--- config.mk ---
export PLATFORM = asap7
export DESIGN_NAME = ex_hazard_unit_flat
export DESIGN_NICKNAME = d
export VERILOG_FILES = /design/src/rtl/ex_hazard_if.sv /design/src/rtl/ex_hazard_unit.sv /design/src/flat_wrapper.sv
export SDC_FILE = /design/constraint.sdc
export NUM_CORES = 1
export LEC_CHECK = 0
export BUFFER_PORTS_ARGS = -buffer_cell BUFx4_ASAP7_75t_R
export CAP_MARGIN = 20
export CORE_MARGIN = 1
export CORE_UTILIZATION = 35
export CORNER = BC
export CTS_BUF_LIST = BUFx8_ASAP7_75t_R
export DETAILED_ROUTE_END_ITERATION = 7
export HOLD_SLACK_MARGIN = 5.0
export SYNTH_ARGS = -nofsm -noshare
export SYNTH_HDL_FRONTEND = slang
export SYNTH_SLANG_ARGS = --single-unit
--- constraint.sdc ---
# times in ps, capacitances in fF
create_clock -name clk -period 240 [get_ports clk]
set_input_delay 48 -clock clk [delete_from_list [all_inputs] [get_ports clk]]
set_output_delay 48 -clock clk [all_outputs]
set_load 5 [all_outputs]
--- src/rtl/ex_hazard_if.sv ---
// ID/EX <-> hazard unit bundle: decoded ID fields in, forward selects / stall / flag select out.
// stall_count and PERF_W exist only when HAZARD_PERF_EN is defined.
interface ex_hazard_if #(
  parameter int REG_W = 5
`ifdef HAZARD_PERF_EN
  , parameter int PERF_W = 32
`endif
);
  logic             id_valid;
  logic [REG_W-1:0] id_rn;
  logic [REG_W-1:0] id_rm;
  logic             id_use_rn;
  logic             id_use_rm;
  logic [REG_W-1:0] id_rd;
  logic             id_regwrite;
  logic             id_memread;
  logic             id_setflags;
  logic             id_bcond;
  logic             flush;
  logic [1:0]       forwardA;
  logic [1:0]       forwardB;
  logic             stall;
  logic             flag_fwd;
`ifdef HAZARD_PERF_EN
  logic [PERF_W-1:0] stall_count;
`endif

  modport master (
    output id_valid, id_rn, id_rm, id_use_rn, id_use_rm, id_rd,
           id_regwrite, id_memread, id_setflags, id_bcond, flush,
    input  forwardA, forwardB, stall, flag_fwd
`ifdef HAZARD_PERF_EN
    , input stall_count
`endif
  );

  modport slave (
    input  id_valid, id_rn, id_rm, id_use_rn, id_use_rm, id_rd,
           id_regwrite, id_memread, id_setflags, id_bcond, flush,
    output forwardA, forwardB, stall, flag_fwd
`ifdef HAZARD_PERF_EN
    , output stall_count
`endif
  );
endinterface

--- src/rtl/ex_hazard_unit.sv ---
// Execute-stage hazard controller: shadow EX/MEM/WB dest tracking, operand forwarding,
// load-use stall FSM and B.cond flag source. HAZARD_PERF_EN adds a saturating stall counter.
module ex_hazard_unit #(
  parameter int REG_W      = 5,
  parameter int ZERO_REG   = 31,
  parameter int LOAD_STALL = 2
`ifdef HAZARD_PERF_EN
  , parameter int PERF_W   = 32
`endif
) (
  input  logic       clk,
  input  logic       reset,
  ex_hazard_if.slave hif
);
  typedef struct packed {
    logic [REG_W-1:0] rn, rm, rd;
    logic             use_rn, use_rm, rw, mr, sf;
  } ex_t;
  typedef struct packed { logic [REG_W-1:0] rd; logic rw, mr; } mem_t;
  typedef struct packed { logic [REG_W-1:0] rd; logic rw; } wb_t;
  typedef enum logic { IDLE, STALL } state_t;

  localparam logic [REG_W-1:0] ZR       = REG_W'(ZERO_REG);
  localparam logic [2:0]       CNT_INIT = 3'(LOAD_STALL - 1);

  state_t     state_q, state_d;
  logic [2:0] cnt_q, cnt_d;
  ex_t        ex_q, ex_d;
  mem_t       mem_q, mem_d;
  wb_t        wb_q, wb_d;
  logic       hazard, stall;

  // A load sitting in MEM has no data yet, so only non-load MEM results forward.
  function automatic logic [1:0] fwd_sel(input logic use_r, input logic [REG_W-1:0] r,
                                         input mem_t m, input wb_t w);
    fwd_sel = 2'b00;
    if (use_r && (r != ZR)) begin
      if (m.rw && !m.mr && (m.rd == r)) fwd_sel = 2'b01;
      else if (w.rw && (w.rd == r))     fwd_sel = 2'b10;
    end
  endfunction

  assign hazard = hif.id_valid & ex_q.mr & ex_q.rw & (ex_q.rd != ZR) &
                  ((hif.id_use_rn & (hif.id_rn == ex_q.rd)) |
                   (hif.id_use_rm & (hif.id_rm == ex_q.rd)));

  always_comb begin
    state_d = state_q;
    cnt_d   = cnt_q;
    if (hif.flush) begin
      state_d = IDLE;
      cnt_d   = '0;
    end else begin
      case (state_q)
        IDLE: if (hazard && (LOAD_STALL > 1)) begin
          state_d = STALL;
          cnt_d   = CNT_INIT;
        end
        STALL: begin
          cnt_d = cnt_q - 3'd1;
          if (cnt_q <= 3'd1) begin
            state_d = IDLE;
            cnt_d   = '0;
          end
        end
        default: ;
      endcase
    end
  end

  always_comb begin
    stall = 1'b0;
    if (!hif.flush) begin
      case (state_q)
        IDLE:    stall = hazard;
        STALL:   stall = 1'b1;
        default: stall = 1'b0;
      endcase
    end
  end

  always_comb begin
    ex_d = '0;
    if (hif.id_valid && !stall && !hif.flush)
      ex_d = '{rn: hif.id_rn, rm: hif.id_rm, rd: hif.id_rd,
               use_rn: hif.id_use_rn, use_rm: hif.id_use_rm,
               rw: hif.id_regwrite, mr: hif.id_memread, sf: hif.id_setflags};
    mem_d = '{rd: ex_q.rd, rw: ex_q.rw, mr: ex_q.mr};
    wb_d  = '{rd: mem_q.rd, rw: mem_q.rw};
  end

  always_ff @(posedge clk or posedge reset) begin
    if (reset) begin
      state_q <= IDLE;
      cnt_q   <= '0;
      ex_q    <= '0;
      mem_q   <= '0;
      wb_q    <= '0;
    end else begin
      state_q <= state_d;
      cnt_q   <= cnt_d;
      ex_q    <= ex_d;
      mem_q   <= mem_d;
      wb_q    <= wb_d;
    end
  end

  assign hif.forwardA = fwd_sel(ex_q.use_rn, ex_q.rn, mem_q, wb_q);
  assign hif.forwardB = fwd_sel(ex_q.use_rm, ex_q.rm, mem_q, wb_q);
  assign hif.stall    = stall;
  assign hif.flag_fwd = hif.id_valid & hif.id_bcond & ex_q.sf;

`ifdef HAZARD_PERF_EN
  logic [PERF_W-1:0] stall_count_q, stall_count_d;

  always_comb begin
    stall_count_d = stall_count_q;
    if (stall && (stall_count_q != '1)) stall_count_d = stall_count_q + PERF_W'(1);
  end

  always_ff @(posedge clk or posedge reset) begin
    if (reset) stall_count_q <= '0;
    else       stall_count_q <= stall_count_d;
  end

  assign hif.stall_count = stall_count_q;
`endif
endmodule

--- src/flat_wrapper.sv ---
// flat-port wrapper written by rule: the top's interface ports become plain ports
module ex_hazard_unit_flat 
#(
  parameter int REG_W      = 5,
  parameter int ZERO_REG   = 31,
  parameter int LOAD_STALL = 2

)
  (clk, reset, hif_id_valid, hif_id_rn, hif_id_rm, hif_id_use_rn, hif_id_use_rm, hif_id_rd, hif_id_regwrite, hif_id_memread, hif_id_setflags, hif_id_bcond, hif_flush, hif_forwardA, hif_forwardB, hif_stall, hif_flag_fwd);
  ex_hazard_if #(.REG_W(REG_W)) hif_i ();
  input  logic clk;
  input  logic reset;
  input wire logic [$bits(hif_i.id_valid)-1:0] hif_id_valid;
  input wire logic [$bits(hif_i.id_rn)-1:0] hif_id_rn;
  input wire logic [$bits(hif_i.id_rm)-1:0] hif_id_rm;
  input wire logic [$bits(hif_i.id_use_rn)-1:0] hif_id_use_rn;
  input wire logic [$bits(hif_i.id_use_rm)-1:0] hif_id_use_rm;
  input wire logic [$bits(hif_i.id_rd)-1:0] hif_id_rd;
  input wire logic [$bits(hif_i.id_regwrite)-1:0] hif_id_regwrite;
  input wire logic [$bits(hif_i.id_memread)-1:0] hif_id_memread;
  input wire logic [$bits(hif_i.id_setflags)-1:0] hif_id_setflags;
  input wire logic [$bits(hif_i.id_bcond)-1:0] hif_id_bcond;
  input wire logic [$bits(hif_i.flush)-1:0] hif_flush;
  output wire logic [$bits(hif_i.forwardA)-1:0] hif_forwardA;
  output wire logic [$bits(hif_i.forwardB)-1:0] hif_forwardB;
  output wire logic [$bits(hif_i.stall)-1:0] hif_stall;
  output wire logic [$bits(hif_i.flag_fwd)-1:0] hif_flag_fwd;
  assign hif_i.id_valid = hif_id_valid;
  assign hif_i.id_rn = hif_id_rn;
  assign hif_i.id_rm = hif_id_rm;
  assign hif_i.id_use_rn = hif_id_use_rn;
  assign hif_i.id_use_rm = hif_id_use_rm;
  assign hif_i.id_rd = hif_id_rd;
  assign hif_i.id_regwrite = hif_id_regwrite;
  assign hif_i.id_memread = hif_id_memread;
  assign hif_i.id_setflags = hif_id_setflags;
  assign hif_i.id_bcond = hif_id_bcond;
  assign hif_i.flush = hif_flush;
  assign hif_forwardA = hif_i.forwardA;
  assign hif_forwardB = hif_i.forwardB;
  assign hif_stall = hif_i.stall;
  assign hif_flag_fwd = hif_i.flag_fwd;
  ex_hazard_unit #(.REG_W(REG_W), .ZERO_REG(ZERO_REG), .LOAD_STALL(LOAD_STALL)) u_core (.clk(clk), .reset(reset), .hif(hif_i));
endmodule
--- asap7_excerpts/config.mk ---
# Excerpt of asap7/config.mk
# A value set with ?= is a default, which the design's own settings replace.
export DONT_USE_CELLS          = *x1p*_ASAP7* *xp*_ASAP7*
export DONT_USE_CELLS          += SDF* ICG*
export PLACE_DENSITY ?= 0.60
export MIN_ROUTING_LAYER       ?= M2
export MIN_CLK_ROUTING_LAYER   ?= M4
export MAX_ROUTING_LAYER       ?= M7
--- asap7_excerpts/tech.lef ---
# Excerpt of asap7/lef/asap7_tech_1x_201209.lef
LAYER M2
  TYPE ROUTING ;
  DIRECTION HORIZONTAL ;
  WIDTH 0.018 ;
  PITCH 0.045 0.036 ;
END M2
LAYER M3
  TYPE ROUTING ;
  DIRECTION VERTICAL ;
  PITCH 0.036 ;
  WIDTH 0.018 ;
END M3
LAYER M4
  TYPE ROUTING ;
  DIRECTION HORIZONTAL ;
  PITCH 0.048 ;
  WIDTH 0.024 ;
END M4
LAYER M5
  TYPE ROUTING ;
  DIRECTION VERTICAL ;
  PITCH 0.048 ;
  WIDTH 0.024 ;
END M5
LAYER M6
  TYPE ROUTING ;
  DIRECTION HORIZONTAL ;
  PITCH 0.064 ;
  WIDTH 0.032 ;
END M6
LAYER M7
  TYPE ROUTING ;
  DIRECTION VERTICAL ;
  PITCH 0.064 ;
  WIDTH 0.032 ;
  TYPE ROUTING ;
  DIRECTION VERTICAL ;
END M7
# Excerpt of asap7/lef/asap7sc7p5t_28_R_1x_220121a.lef
SITE asap7sc7p5t
  CLASS CORE ;
  SIZE 0.054 BY 0.270 ;
END asap7sc7p5t
--- asap7_excerpts/setRC.tcl ---
# Excerpt of asap7/setRC.tcl
# Resistance in kohm and capacitance in fF, per um of wire. Final timing uses extracted values instead.
set_layer_rc -layer M2 -resistance 4.62311E-02 -capacitance 1.84542E-01
set_layer_rc -layer M3 -resistance 3.63251E-02 -capacitance 1.53955E-01
set_layer_rc -layer M4 -resistance 2.03083E-02 -capacitance 1.89434E-01
set_layer_rc -layer M5 -resistance 1.93005E-02 -capacitance 1.71593E-01
set_layer_rc -layer M6 -resistance 1.18619E-02 -capacitance 1.76146E-01
set_layer_rc -layer M7 -resistance 1.25311E-02 -capacitance 1.47030E-01
set_wire_rc -signal -resistance 3.23151E-02 -capacitance 1.73323E-01
set_wire_rc -clock -resistance 5.13971E-02 -capacitance 1.44549E-01
--- asap7_excerpts/cells.lib ---
/* Excerpt of the cell library that the flow read, with its values unchanged. It holds, for a
   selection of cell families, the type with the most total area after synthesis (run 1). It also
   covers part of the worst setup path after synthesis (run 1). Delay tables are given for some arcs
   of that path, cut to the rows and columns near its slews and loads. All files have the units and
   conditions of the first. Other cells, attributes and tables are omitted. */
/* asap7/lib/NLDM/asap7sc7p5t_AO_RVT_FF_nldm_211120.lib.gz */
library (asap7sc7p5t_AO_RVT_FF_nldm_211120) {
  delay_model : table_lookup;
  capacitive_load_unit (1,ff);
  leakage_power_unit : "1pW";
  time_unit : "1ps";
  voltage_unit : "1V";
  nom_temperature : 0;
  nom_voltage : 0.77;
  operating_conditions (PVT_0P77V_0C) {
    process : 1;
    temperature : 0;
    voltage : 0.77;
  }
  lu_table_template (delay_template_7x7_x1) {
    variable_1 : input_net_transition;
    variable_2 : total_output_net_capacitance;
  }
  cell (AOI21x1_ASAP7_75t_R) {
    area : 0.11664;
    pin (Y) {
      direction : output;
      function : "(!A1 * !B) + (!A2 * !B)";
      timing () {
        related_pin : "A2";
        timing_sense : negative_unate;
        timing_type : combinational;
        cell_rise (delay_template_7x7_x1) {
          index_1 ("10, 20");
          index_2 ("2.88, 5.76, 11.52");
          values ( \
            "14.3608, 21.6687, 36.3202", \
            "16.7629, 24.143, 38.7732" \
          );
        }
      }
    }
    pin (A1) {
      direction : input;
      capacitance : 1.23979;
    }
    pin (A2) {
      direction : input;
      capacitance : 1.08977;
    }
    pin (B) {
      direction : input;
      capacitance : 1.24162;
    }
  }
}
/* asap7/lib/NLDM/asap7sc7p5t_INVBUF_RVT_FF_nldm_220122.lib.gz */
library (asap7sc7p5t_INVBUF_RVT_FF_nldm_211120) {
  cell (INVx1_ASAP7_75t_R) {
    area : 0.04374;
    leakage_power () {
      value : 32.6162;
    }
    pin (Y) {
      direction : output;
      function : "!A";
    }
    pin (A) {
      direction : input;
      capacitance : 0.683716;
    }
  }
}
/* asap7/lib/NLDM/asap7sc7p5t_SIMPLE_RVT_FF_nldm_211120.lib.gz */
library (asap7sc7p5t_SIMPLE_RVT_FF_nldm_250407) {
  lu_table_template (delay_template_7x7) {
    variable_1 : input_net_transition;
    variable_2 : total_output_net_capacitance;
  }
  cell (AND2x2_ASAP7_75t_R) {
    area : 0.08748;
    cell_leakage_power : 91.3895;
    leakage_power () {
      value : 91.3895;
    }
    pin (Y) {
      direction : output;
      function : "(A * B)";
    }
    pin (A) {
      direction : input;
      capacitance : 0.565527;
    }
    pin (B) {
      direction : input;
      capacitance : 0.577011;
    }
  }
  cell (AND5x1_ASAP7_75t_R) {
    area : 0.11664;
    pin (Y) {
      direction : output;
      function : "(A * B * C * D * E)";
      timing () {
        related_pin : "E";
        timing_sense : positive_unate;
        timing_type : combinational;
        cell_rise (delay_template_7x7) {
          index_1 ("5, 10, 20");
          index_2 ("5.76, 11.52, 23.04");
          values ( \
            "43.2578, 59.1709, 89.6439", \
            "43.8972, 59.8088, 90.289", \
            "44.9093, 60.8201, 91.3055" \
          );
        }
      }
    }
    pin (A) {
      direction : input;
      capacitance : 0.565781;
    }
    pin (B) {
      direction : input;
      capacitance : 0.521039;
    }
    pin (C) {
      direction : input;
      capacitance : 0.519626;
    }
    pin (D) {
      direction : input;
      capacitance : 0.519304;
    }
    pin (E) {
      direction : input;
      capacitance : 0.560405;
    }
  }
  cell (NAND2x1_ASAP7_75t_R) {
    area : 0.08748;
    pin (Y) {
      direction : output;
      function : "(!A) + (!B)";
      timing () {
        related_pin : "A";
        timing_sense : negative_unate;
        timing_type : combinational;
        cell_fall (delay_template_7x7) {
          index_1 ("5, 10, 20");
          index_2 ("1.44, 2.88, 5.76");
          values ( \
            "7.16922, 10.1039, 15.9125", \
            "8.19198, 11.166, 17.006", \
            "9.55224, 12.9468, 19.0134" \
          );
        }
      }
    }
    pin (A) {
      direction : input;
      capacitance : 1.07898;
    }
    pin (B) {
      direction : input;
      capacitance : 1.08055;
    }
  }
  cell (XOR2x2_ASAP7_75t_R) {
    area : 0.16038;
    cell_leakage_power : 157.72;
    leakage_power () {
      value : 157.72;
    }
    pin (Y) {
      direction : output;
      function : "(A * !B) + (!A * B)";
      timing () {
        related_pin : "A";
        timing_sense : non_unate;
        timing_type : combinational;
        cell_rise (delay_template_7x7) {
          index_1 ("10, 20, 40");
          index_2 ("1.44, 2.88, 5.76");
          values ( \
            "24.9618, 27.5928, 32.0635", \
            "27.5547, 30.1879, 34.6614", \
            "31.3886, 34.001, 38.463" \
          );
        }
      }
    }
    pin (A) {
      direction : input;
      capacitance : 0.995826;
    }
    pin (B) {
      direction : input;
      capacitance : 1.08174;
    }
  }
}
/* asap7/lib/NLDM/asap7sc7p5t_SEQ_RVT_FF_nldm_220123.lib */
library (asap7sc7p5t_SEQ_RVT_FF_nldm_220123) {
  lu_table_template (delay_template_7x7) {
    variable_1 : input_net_transition;
    variable_2 : total_output_net_capacitance;
  }
  cell (DFFASRHQNx1_ASAP7_75t_R) {
    area : 0.37908;
    leakage_power () {
      value : 190.671;
    }
    pin (QN) {
      direction : output;
      function : "IQN";
      timing () {
        related_pin : "CLK";
        timing_sense : non_unate;
        timing_type : rising_edge;
        cell_fall (delay_template_7x7) {
          index_1 ("5, 10, 20");
          index_2 ("2.88, 5.76, 11.52");
          values ( \
            "46.7566, 56.3899, 71.9257", \
            "48.2945, 57.9249, 73.4601", \
            "51.0991, 60.73, 76.2625" \
          );
        }
      }
    }
    pin (CLK) {
      direction : input;
      capacitance : 0.503152;
    }
    pin (D) {
      direction : input;
      capacitance : 0.623429;
    }
    pin (RESETN) {
      direction : input;
      capacitance : 0.802909;
    }
    pin (SETN) {
      direction : input;
      capacitance : 1.16446;
    }
    ff (IQN,IQNN) {
      clear : "!SETN";
      clocked_on : "CLK";
      next_state : "!D";
      preset : "!RESETN";
    }
  }
}
* After elaboration in Yosys (flattened, before gate mapping)
Cells that the tools add are included.
Cells by class: $add $sub $neg 1, shift-type cells 0, divide/modulo/power cells 0, $lt $le $gt $ge 1, reduce and logical (&&, ||, !) cells 12, multiply operators 0, equality and inequality tests 10, mux-type cells 17, bitwise operators 10
Operators by type and width (count):
- $eq A5 B5 Y1 | 6
- $mux W20 | 1
- $ne A5 B5 Y1 const B | 3
- $mux W2 | 6
- $logic_and A1 B1 Y1 | 9
- $mux W3 | 3
- $and A1 B1 Y1 | 8
- $pmux W3 S2 | 1
- $mux W1 | 4
- $pmux W1 S2 | 2
- $le A3 B1 Y1 const B | 1
- $logic_not A1 Y1 | 3
- $ne A3 B2 Y1 const B | 1
- $sub A3 B1 Y3 const B | 1
- $not A1 Y1 | 1
- $or A1 B1 Y1 | 1
Word-level totals: memory bits (writable) 0, register bits after elaboration 37, ROM bits 0, word-level logic and storage cells 66, output and inout bits 6, memories 0, latch bits 0

* Logic depth before layout (Yosys ltp)
Gate-level depths: netlist (run 1).
depth after elaboration 10, gate-level depth with buffers 6, depth with buffers taken out 5

* Worst setup path after synthesis (run 1)
Ideal clock, no wire load.
path kind reg2out, start point reg u_core.ex_q[5] (netlist name), end point out hif_stall, arrival 156.2 ps, data required time 192.0 ps, path slack 35.8 ps, cell stages (with the launch flop) 6, cells stage by stage DFFASRHQNx1 > XOR2x2 > AND5x1 > AO22x2 > NAND2x1 > AOI21x1
Between the ends: cells in the longest elaborated chain, start to end 6, elaborated cells on any way between the ends 10, classes of those cells eq/ne (3); mux (2); bitwise (5)
Ends and longest elaborated chain:
- from (decl) | line ex_hazard_unit.sv:28 | ex_t ex_q, ex_d;
- from (signal assigned) | line ex_hazard_unit.sv:96 | ex_q <= '0;
- from (signal assigned) | line ex_hazard_unit.sv:102 | ex_q <= ex_d;
- $eq A5 B5 Y1 (on tied branches) | line ex_hazard_unit.sv:44, ex_hazard_unit.sv:45
- $and A1 B1 Y1 (on tied branches) | line ex_hazard_unit.sv:44, ex_hazard_unit.sv:45
- $or A1 B1 Y1 | line ex_hazard_unit.sv:44 | ((hif.id_use_rn & (hif.id_rn == ex_q.rd)) |
- $and A1 B1 Y1 (*) | line ex_hazard_unit.sv:43 | assign hazard = hif.id_valid & ex_q.mr & ex_q.rw & (ex_q.rd != ZR) &
- $pmux W1 S2 (*) | line ex_hazard_unit.sv:74 | case (state_q)
- $mux W1 (*) | line ex_hazard_unit.sv:73 | if (!hif.flush) begin
- to (decl) | line flat_wrapper.sv:26 | output wire logic [$bits(hif_i.stall)-1:0] hif_stall;
Mark *: on every way between the ends. The rest lies on a longest branch, timed or not.

* Final worst setup path (run 1)
start point reg u_core.ex_q[9] (netlist name), end point out hif_stall
Same word-level chain as after synthesis.

* Cells and area after synthesis (run 1), for the excerpt's cell types
Instances and area:
- DFFASRHQNx1 | count 37, total area 14.026 um^2
- XOR2x2 | count 19, total area 3.047 um^2
- AND2x2 | count 21, total area 1.837 um^2
- INVx1 | count 18, total area 0.787 um^2
- AOI21x1 | count 5, total area 0.583 um^2
- NAND2x1 | count 2, total area 0.175 um^2
- AND5x1 | count 1, total area 0.117 um^2
- other types (18) | count 49, total area 5.570 um^2
- all cells | count 152, total area 26.142 um^2

* Worst setup path after synthesis (run 1), arc by arc
Ideal clock, no wire load.
Start of the path: path kind reg2out, clock arrival at the launching flip-flop 0.0 ps
Arcs:
- DFFASRHQNx1 | pins CLK to QN, edges rise to fall, input slew 0.0 ps, fanout 4, output load 3.24 fF, arc delay 46.4 ps, arrival at the output 46.4 ps
- XOR2x2 | pins A to Y, edges fall to rise, input slew 28.6 ps, fanout 1, output load 0.56 fF, arc delay 27.6 ps, arrival at the output 74.0 ps
- AND5x1 | pins E to Y, edges rise to rise, input slew 6.7 ps, fanout 1, output load 0.62 fF, arc delay 29.3 ps, arrival at the output 103.3 ps
- AO22x2 | pins A2 to Y, edges rise to rise, input slew 11.7 ps, fanout 3, output load 2.61 fF, arc delay 20.9 ps, arrival at the output 124.1 ps
- NAND2x1 | pins A to Y, edges rise to fall, input slew 12.5 ps, fanout 3, output load 2.52 fF, arc delay 10.8 ps, arrival at the output 135.0 ps
- AOI21x1 | pins A2 to Y, edges fall to rise, input slew 16.0 ps, fanout 1, output load 5.00 fF, arc delay 21.2 ps, arrival at the output 156.2 ps
End of the path: arrival 156.2 ps, data required time 192.0 ps, path slack 35.8 ps

==> results of run 1 <==
-- cell usage in the layout (no fill, tap or decap), types with 2 or more instances in the layout --
| cell | count |
|---|---|
| BUFx8 | 5 |
| BUFx6f | 3 |
| DFFASRHQNx1 | 37 |
| AND2x2 | 21 |
| XOR2x2 | 19 |
| AND4x1 | 2 |
| INVx1 | 18 |
| OR4x1 | 4 |
| NOR2x1 | 7 |
| BUFx3 | 20 |
| AND4x2 | 2 |
| AOI21x1 | 5 |
| BUFx4 | 27 |
| INVx3 | 2 |
| AND3x1 | 6 |
| AOI211x1 | 2 |
| XNOR2x2 | 10 |
| OR2x2 | 2 |
| OR5x1 | 3 |
| TIEHIx1 | 37 |
| OR3x1 | 2 |
-- power groups by stage --
stage          combinational [mW]  clock (mW)  sequential (mW)
3_5_place_dp               0.0761           0            0.168
3_3_place_gp               0.0758           0            0.168
5_1_grt                    0.0890       0.191            0.164
6_report                   0.0851       0.183            0.164
2_1_floorplan              0.0549           0            0.167
4_1_cts                    0.0812       0.185            0.164
-- logic make-up (layout without fill, tap and decap cells) --
kind of cell / count (synthesis) / after routing / synth area share [%]
xor gates and xnor gates: 29 / 29 / 17.8
AOI/OAI and AO/OA: 12 / 12 / 5.74
DFF: 37 / 37 / 53.7
and+or+nand+nor: 53 / 53 / 19.0
buffers and inverters: 20 / 76 / 3.68
other: 1 / 37 / 0.167
-- metal layers --
layer	vias to the layer above	GRT usage [%]
M7	-	0
M6	0	0
M5	0	2.10
M4	20	2.20
M3	51	10.1
M2	822	10.2
M1	632	-
-- area by class of cell --
class / count / area, um^2 / area share [%]
Multi-Input combinational cell: 94 / 11.2 / 31.5
Inverter: 18 / 0.787 / 2.22
Clock inverter: 3 / 0.204 / 0.576
Timing Repair Buffer: 50 / 4.94 / 14.0
Tie cell: 37 / 1.62 / 4.57
Clock buffer: 5 / 0.875 / 2.47
Tap cell: 62 / 1.81 / 5.10
Sequential cell: 37 / 14.0 / 39.6
-- state kept, by name, summed over array words and instances (netlist names) --
register	count
u_core.mem_q	7
u_core.cnt_q	3
u_core.ex_q	20
u_core.wb_q	6
u_core.state_q	1
-- critical path: cells and delay by family, from the launching register on --
| kind | cells | cell delay (ps) |
|---|---|---|
| AO/OA/AOI/OAI | 2 | 32 |
| XOR/XNOR | 1 | 28 |
| buffers and inverters | 1 | 16 |
| flip-flops | 1 | 49 |
| AND/OR/NAND/NOR | 2 | 38 |
-- what timing repair did --
item,in CTS,in global routing
endpoints found under the setup margin,3,5
setup buffers,11,6
pin swaps,11,9
resized for setup,7,0
-- how the worst min path moves through the flow --
stage	endpoint	slack [ps]	depth (start not counted)
floorplan	u_core.mem_q[1]	32	1
finish	u_core.state_q	25	2
global placement	u_core.mem_q[1]	34	1
CTS	u_core.state_q	25	2
detailed placement	u_core.mem_q[1]	34	1
global route	u_core.state_q	26	2
-- stage by stage --
stage	hold slack (ps)	instances
final	25.2	306
after global routing	26.2	306
after CTS	25.3	300
after detailed placement	33.9	281
after global placement	33.6	281
after floorplan	32.2	188
==> out/qor.csv, run 1 <==
metric;value;unit
min-delay worst type;primary input to register;
Lkg Pwr;19.0;nW
post-synthesis register bit count;37;
Final Hold Vio Count;0;
final wirelength;416;um
floorplan row count;31;
CP Class;register to output port;
Initial Util;36.4;%
Ys Warns;1;
pre-CTS setup slack;6.27;ps
TNS Setup;-9.05;ps
skew final;1.72;ps
Die ar.;113;um^2
final worst-path setup slack;-7.46;ps
Critical Path AT;199;ps
largest net degree at the start of global routing;38;
IO Count;31;
top cells by count, synth;DFFASRHQNx1, AND2x2, XOR2x2, INVx1, XNOR2x2;
asr flop ratio synth;100;%
wire length per cell;1.36;um
clock root buffer;BUFx8;
Clk pin slew, worst setup/hold paths;12;ps
Max Fclk;4.04;GHz
Syn Std Cell Area;26.1;um^2
final setup fails;3;
port buffer count;30;
Psw;124;uW
run status;complete, but fails checks;
crit-path cells;XOR2x2 -> AND5x1 -> AO22x2 -> NAND2x2 -> AOI21x1 -> BUFx6f;
Switching Share;28.7;%
register area share after synthesis;53.7;%
wl on M2;156;um
Rel. slew slack;74.3;%
Core Region;71.9;um^2
failing checks;setup timing;
cell accounting for the most synthesized area;DFFASRHQNx1;
share of layout cells above drive strength 1;47.5;%
remaining global-route overflow;0;
Synth top area share;53.7;%
Worst R2R Path Depth;7;
Skew-Pair Late Insertion Delay;36;ps
design area;35.4;um^2
via count;1525;
max cap viols;0;
first-pass GRT wire length;700;um
max incr delay on CP;49;ps
CTS H-Tree Depth;2;
Final min period;247;ps
part of the power in combinational logic;19.7;%
Internal Power;308;uW
R2R Path Start;u_core.ex_q[9];
Worst setup EP type;output port;
power share of the clock group;42.4;%
top cells by area, synth;DFFASRHQNx1, XOR2x2, AND2x2, XNOR2x2, INVx1;
Mapped Cells;152;
antenna-violating nets left;0;
fill count;371;
sequential power share;37.9;%
routed length on M4;32;um
fin nets;268;
CP max-delay cell;DFFASRHQNx1;
Crit. Startpoint;u_core.ex_q[9];
DIE WIDTH;10.6;um
top sig layer;M5;
CTS sink cnt;37;
DR DRC count;0;
worst setup path end;hif_stall;
worst-margin pin slew;82.4;ps
Avg Inst Size Synth;0.172;um^2
placed inst area;32.7;um^2
count of different cell masters after synthesis;25;
Detailed Route Iter0 Violations;11;
hold path startpoint;hif_flush;
DP Wirelength;322;um
reg2reg end;u_core.ex_q[4];
Finished Core Util;49.3;%
vias in the first global route;1537;
Via density;4.98;
Critical Path Fanout Max;3;
Worst Path Required;192;ps
Power, Total;431;uW
first-pass detailed-route iteration total;4;
maximum VDD drop;2990;uV
gr usage total;5.04;%
TritonCTS Buffers;5;
quantity of hold-fixing buffers added after cts;0;
reg2reg setup slack;29;ps
M3 WL;208;um
CTS Buffer Depth;2;
Placer Congestion;0.505;
RSZ-0062 raised after global routing;true;
diodes inserted;0;
CTS tree;built;
Area Overhead vs Synth;35.5;%
period utilisation layout;103;%
commonest register cell after synthesis;DFFASRHQNx1;
count leader, synth;DFFASRHQNx1;
pwr dens;12200;nW/um^2
Vert. Die Dim;10.6;um
Final Max Tran Viols;0;
Startpoint Class;register;
No activity file was read; power rests on OpenSTA's default activity.
==> run 2, diff against run 1 <==
--- a/config.mk
+++ b/config.mk
@@ -5,7 +5,7 @@
 export SDC_FILE = /design/constraint.sdc
 export NUM_CORES = 1
 export LEC_CHECK = 0
-export BUFFER_PORTS_ARGS = -buffer_cell BUFx4_ASAP7_75t_R
+export BUFFER_PORTS_ARGS = -buffer_cell BUFx2_ASAP7_75t_R
 export CAP_MARGIN = 20
 export CORE_MARGIN = 1
 export CORE_UTILIZATION = 35
==> out/qor.csv, run 2 (synthesized netlist as in run 1, its figures left out) <==
metric;value;unit;change
Clk pin slew, worst setup/hold paths;11;ps;about the same
maximum VDD drop;3970;uV;+32%
pwr dens;12400;nW/um^2;+1.8%
Power, Total;421;uW;-2.4%
Post-Layout Cell Count;300;;-2.0%
Final min period;250;ps;+2.13 ps
run status;complete, but fails checks;;
Via density;5.19;;+4.1%
Rel. slew slack;71.8;%;-2.5 points
Final Hold Vio Count;0;;unchanged
skew final;1.71;ps;-0.0130 ps
clock root buffer;BUFx8;;
Critical Path Fanout Max;3;;unchanged
Area Overhead vs Synth;29.9;%;
Skew-Pair Late Insertion Delay;36;ps;about the same
failing checks;setup timing;;
port buffer count;30;;unchanged
share of layout cells above drive strength 1;46.2;%;-1.3 points
floorplan row count;31;;unchanged
Largest regs;u_core.ex_q x20, u_core.mem_q x7, u_core.wb_q x6;;
CTS sink cnt;37;;unchanged
largest reg by FF count;u_core.ex_q;;
first-pass detailed-route iteration total;2;;-2
Finished Core Util;47.3;%;-2.0 points
first-pass GRT wire length;670;um;-4.3%
DP Wirelength;326;um;+1.1%
dpl cells;281;;unchanged
fill count;402;;+8.4%
commonest cells after routing, fill and taps aside;DFFASRHQNx1, TIEHIx1, BUFx2;;
via count;1556;;+2.0%
design area;34.0;um^2;-4.1%
placed inst area;31.8;um^2;-2.7%
worst-margin pin slew;90.3;ps;+7.93 ps
Final Max Tran Viols;0;;unchanged
Vert. Die Dim;10.6;um;unchanged
vias in the first global route;1555;;+1.2%
min-delay worst type;primary input to register;;
final setup fails;3;;unchanged
Lkg Pwr;17.2;nW;-9.4%
Die ar.;113;um^2;unchanged
TritonCTS Buffers;5;;unchanged
quantity of hold-fixing buffers added after cts;0;;unchanged
CTS Buffer Depth;2;;unchanged
period utilisation layout;104;%;+0.89 points
largest net degree at the start of global routing;38;;unchanged
Core Region;71.9;um^2;unchanged
Detailed Route Iter0 Violations;33;;+22
max FFs per register;20;;unchanged
Worst setup EP type;output port;;
RSZ-0062 raised after global routing;true;;
IO Count;31;;unchanged
CTS H-Tree Depth;2;;unchanged
antenna-violating nets left;0;;unchanged
gr usage total;4.86;%;-0.18 points
Placer Congestion;0.515;;+1.8%
Startpoint Class;register;;
Critical Path AT;202;ps;+2 ps
fin nets;262;;-2.2%
CTS tree;built;;
wire length per cell;1.36;um;+0.28%
Initial Util;36.4;%;unchanged
Max Fclk;4.01;GHz;-0.85%
final worst-path setup slack;-9.58;ps;-2.13 ps
remaining global-route overflow;0;;unchanged
DIE WIDTH;10.6;um;unchanged
final wirelength;409;um;-1.7%
max cap viols;0;;unchanged
Worst Path Required;192;ps;about the same
DR DRC count;0;;unchanged
CP Class;register to output port;;
diodes inserted;0;;unchanged
[run 2: cell count changes in the layout (fill, tap and decap cells not counted)]
cell    previous run  this run
BUFx4             27         0
BUFx2              0        25
BUFx6f             3         0
BUFx3             20        19
[run 2: worst max-delay path, cell delays in order, from the launching register on]
cell and delay (ps):
DFFASRHQNx1 44, BUFx3 19, XOR2x2 24, AND4x2 23, AO22x2 20, NAND2x2 8
AOI21x1 9, BUFx3 18
[run 2: worst paths after layout]
path / startpoint / cells past startpoint / end / slack [ps]
setup reg to reg: u_core.ex_q[9] / 8 / u_core.ex_q[4] / 29
setup / recovery: u_core.ex_q[9] / 7 / hif_stall / -10
hold / removal: hif_id_rd[2] / 2 / u_core.ex_q[7] / 24
max in group asynchronous: reset / 3 / u_core.ex_q[18] / 181
hold reg to reg: u_core.ex_q[2] / 1 / u_core.mem_q[1] / 33
min in group asynchronous: reset / 3 / u_core.cnt_q[2] / 33
[run 2: what timing repair did]
action	in CTS	in global routing
gates cloned	0	0
setup buffers	7	4
endpoints found under the setup margin	3	4
gates resized for setup	4	2
pin swaps	12	11
hold endpoints to repair	0	0
[run 2: stage by stage]
stage	hold slack (ps)	TNS, ps	worst slack (ps)
4_1_cts	23.3	-22.1	-13.0
3_5_place_dp	33.8	0	11.5
3_3_place_gp	33.5	0	12.1
2_1_floorplan	32.2	0	35.8
6_report	23.9	-16.0	-9.58
5_1_grt	22.5	-32.2	-15.3
[run 2: area by class of cell]
type / count / area, um^2 / area share [%]
Tie cell: 37 / 1.62 / 4.76
Multi-Input combinational cell: 94 / 11.2 / 32.9
Sequential cell: 37 / 14.0 / 41.3
Timing Repair Buffer: 44 / 3.48 / 10.3
Inverter: 18 / 0.787 / 2.32
Tap cell: 62 / 1.81 / 5.32
Clock buffer: 5 / 0.875 / 2.58
Clock inverter: 3 / 0.204 / 0.601
[run 2: power by group]
group          switching [mW]  internal, mW
clock                  0.0824        0.0998
combinational          0.0314        0.0437
sequential            0.00850         0.155
total                   0.122         0.299
[run 2: metal layers]
metal	part of all wire [%]	global-route usage (%)	wire length [um]	up-vias
M1	-	-	-	620
M6	0	0	0	0
M7	0	0	0	-
M5	5.6	2.29	23	0
M2	36	9.60	149	847
M4	7.8	2.24	32	23
M3	50	9.72	204	66
==> run 3, diff against run 2 <==
--- a/config.mk
+++ b/config.mk
@@ -10,9 +10,10 @@
 export CORE_MARGIN = 1
 export CORE_UTILIZATION = 35
 export CORNER = BC
-export CTS_BUF_LIST = BUFx8_ASAP7_75t_R
+export CTS_BUF_LIST = BUFx2_ASAP7_75t_R BUFx4_ASAP7_75t_R BUFx8_ASAP7_75t_R
 export DETAILED_ROUTE_END_ITERATION = 7
 export HOLD_SLACK_MARGIN = 5.0
+export SLEW_MARGIN = 20
 export SYNTH_ARGS = -nofsm -noshare
 export SYNTH_HDL_FRONTEND = slang
 export SYNTH_SLANG_ARGS = --single-unit
==> out/qor.csv, run 3 (synthesized netlist as in run 1, its figures left out) <==
metric;value;unit;change
dpl cells;281;;unchanged
Max Fclk;3.90;GHz;-2.6%
fin nets;262;;unchanged
reg2reg end;u_core.ex_q[4];;
wire length per cell;1.37;um;+0.24%
Worst Path Required;192;ps;about the same
Vert. Die Dim;10.6;um;unchanged
CTS sink cnt;37;;unchanged
first-pass GRT wire length;667;um;-0.45%
largest net degree at the start of global routing;38;;unchanged
TritonCTS Buffers;5;;unchanged
skew final;3.00;ps;+1.29 ps
largest reg by FF count;u_core.ex_q;;
via count;1543;;-0.84%
Post-Layout Cell Count;300;;unchanged
Via density;5.14;;-0.84%
max FFs per register;20;;unchanged
Startpoint Class;register;;
remaining global-route overflow;0;;unchanged
Min-Delay Endpoint;u_core.state_q;;
Die ar.;113;um^2;unchanged
CTS Buffer Depth;2;;unchanged
Fin Hold WS;18.1;ps;-5.75 ps
Core Region;71.9;um^2;unchanged
worst-margin pin slew;85.0;ps;-5.27 ps
Final Max Tran Viols;0;;unchanged
CP Class;register to output port;;
floorplan row count;31;;unchanged
max cap viols;0;;unchanged
Clk pin slew, worst setup/hold paths;25;ps;+14 ps
placed inst area;31.8;um^2;unchanged
reg2reg setup slack;27;ps;-2 ps
M4 Usage GRT;2.34;%;+0.11 points
maximum VDD drop;2810;uV;-29%
port buffer count;30;;unchanged
CTS H-Tree Depth;2;;unchanged
Lkg Pwr;16.7;nW;-3.1%
Worst R2R Path Depth;8;;unchanged
antenna-violating nets left;0;;unchanged
IO Count;31;;unchanged
share of layout cells above drive strength 1;46.2;%;unchanged
Rel. slew slack;73.4;%;+1.6 points
Critical Path Fanout Max;3;;unchanged
RSZ-0062 raised after global routing;true;;
Placer Congestion;0.515;;unchanged
min-delay worst type;primary input to register;;
period utilisation layout;107;%;+2.8 points
R2R Path Start;u_core.ex_q[9];;
final wirelength;410;um;+0.24%
DP Wirelength;326;um;unchanged
Area Overhead vs Synth;28.0;%;
Skew-Pair Late Insertion Delay;39;ps;+3 ps
vias in the first global route;1558;;+0.19%
Initial Util;36.4;%;unchanged
final worst-path setup slack;-16.2;ps;-6.63 ps
Finished Core Util;46.6;%;-0.71 points
first-pass detailed-route iteration total;2;;unchanged
Worst setup EP type;output port;;
Detailed Route Iter0 Violations;21;;-36%
diodes inserted;0;;unchanged
Hold Path Depth;2;;unchanged
clock root buffer;BUFx2;;
Global Route M3 Usage;9.69;%;-0.028 points
GR peak layer;M3;;
Final min period;256;ps;+6.63 ps
Critical Path AT;208;ps;+7 ps
failing checks;setup timing;;
hold path startpoint;hif_flush;;
DR DRC count;0;;unchanged
M2 Use GR;9.53;%;-0.067 points
Largest regs;u_core.ex_q x20, u_core.mem_q x7, u_core.wb_q x6;;
DIE WIDTH;10.6;um;unchanged
gr usage total;4.86;%;unchanged
commonest cells after routing, fill and taps aside;DFFASRHQNx1, TIEHIx1, BUFx2;;
design area;33.5;um^2;-1.5%
Final Hold Vio Count;0;;unchanged
final setup fails;5;;+2
pwr dens;10500;nW/um^2;-15%
pre-CTS setup slack;11.5;ps;unchanged
run status;complete, but fails checks;;
CTS tree;built;;
run 3: cell type report:
class,instances,area (um^2)
fillers,408,38.4
flip-flops and latches,37,14.0
multi-input cells,94,11.2
repair buffers,44,3.48
well taps,62,1.81
tie cells,37,1.62
inverters,18,0.787
clock buffers,5,0.365
clock inverters,3,0.204
run 3: critical path: stages (launching register included):
cell and delay, ps:
DFFASRHQNx1 48, BUFx3 19, XOR2x2 24, AND4x2 23, AO22x2 20, NAND2x2 8
AOI21x1 9, BUFx3 18
run 3: how the worst max path moves through the flow:
stage / start / to / cells past startpoint / slack (ps)
final: u_core.ex_q[9] / hif_stall / 7 / -16
after global routing: u_core.ex_q[9] / hif_stall / 7 / -24
after CTS: u_core.ex_q[9] / hif_stall / 6 / -19
after detailed placement: hif_id_rn[0] / hif_stall / 7 / 12
after global placement: hif_id_rn[0] / hif_stall / 7 / 12
after floorplan: u_core.ex_q[5] / hif_stall / 5 / 36
run 3: timing repair:
| item | CTS | global route |
|---|---|---|
| setup endpoints to repair | 3 | 5 |
| setup buffers | 6 | 5 |
| pin swaps | 12 | 14 |
| hold buffers | 0 | 0 |
| resized for setup | 5 | 1 |
run 3: through the flow:
stage	TNS [ps]	power, mW
CTS	-42.3	0.352
global placement	0	0.238
global route	-73.8	0.365
detailed placement	0	0.239
floorplan	0	0.221
finish	-36.7	0.350
run 3: layer usage:
layer,up-vias,routed length [um]
M6,0,0
M5,0,22
M7,-,0
M2,842,152
M3,60,203
M1,620,-
M4,21,31
run 3: power by group:
group	leakage, nW	total [mW]	internal [mW]	switching (mW)
clock	0.348	0.113	0.0342	0.0790
combinational	12.4	0.0751	0.0437	0.0314
sequential	3.87	0.162	0.154	0.00856
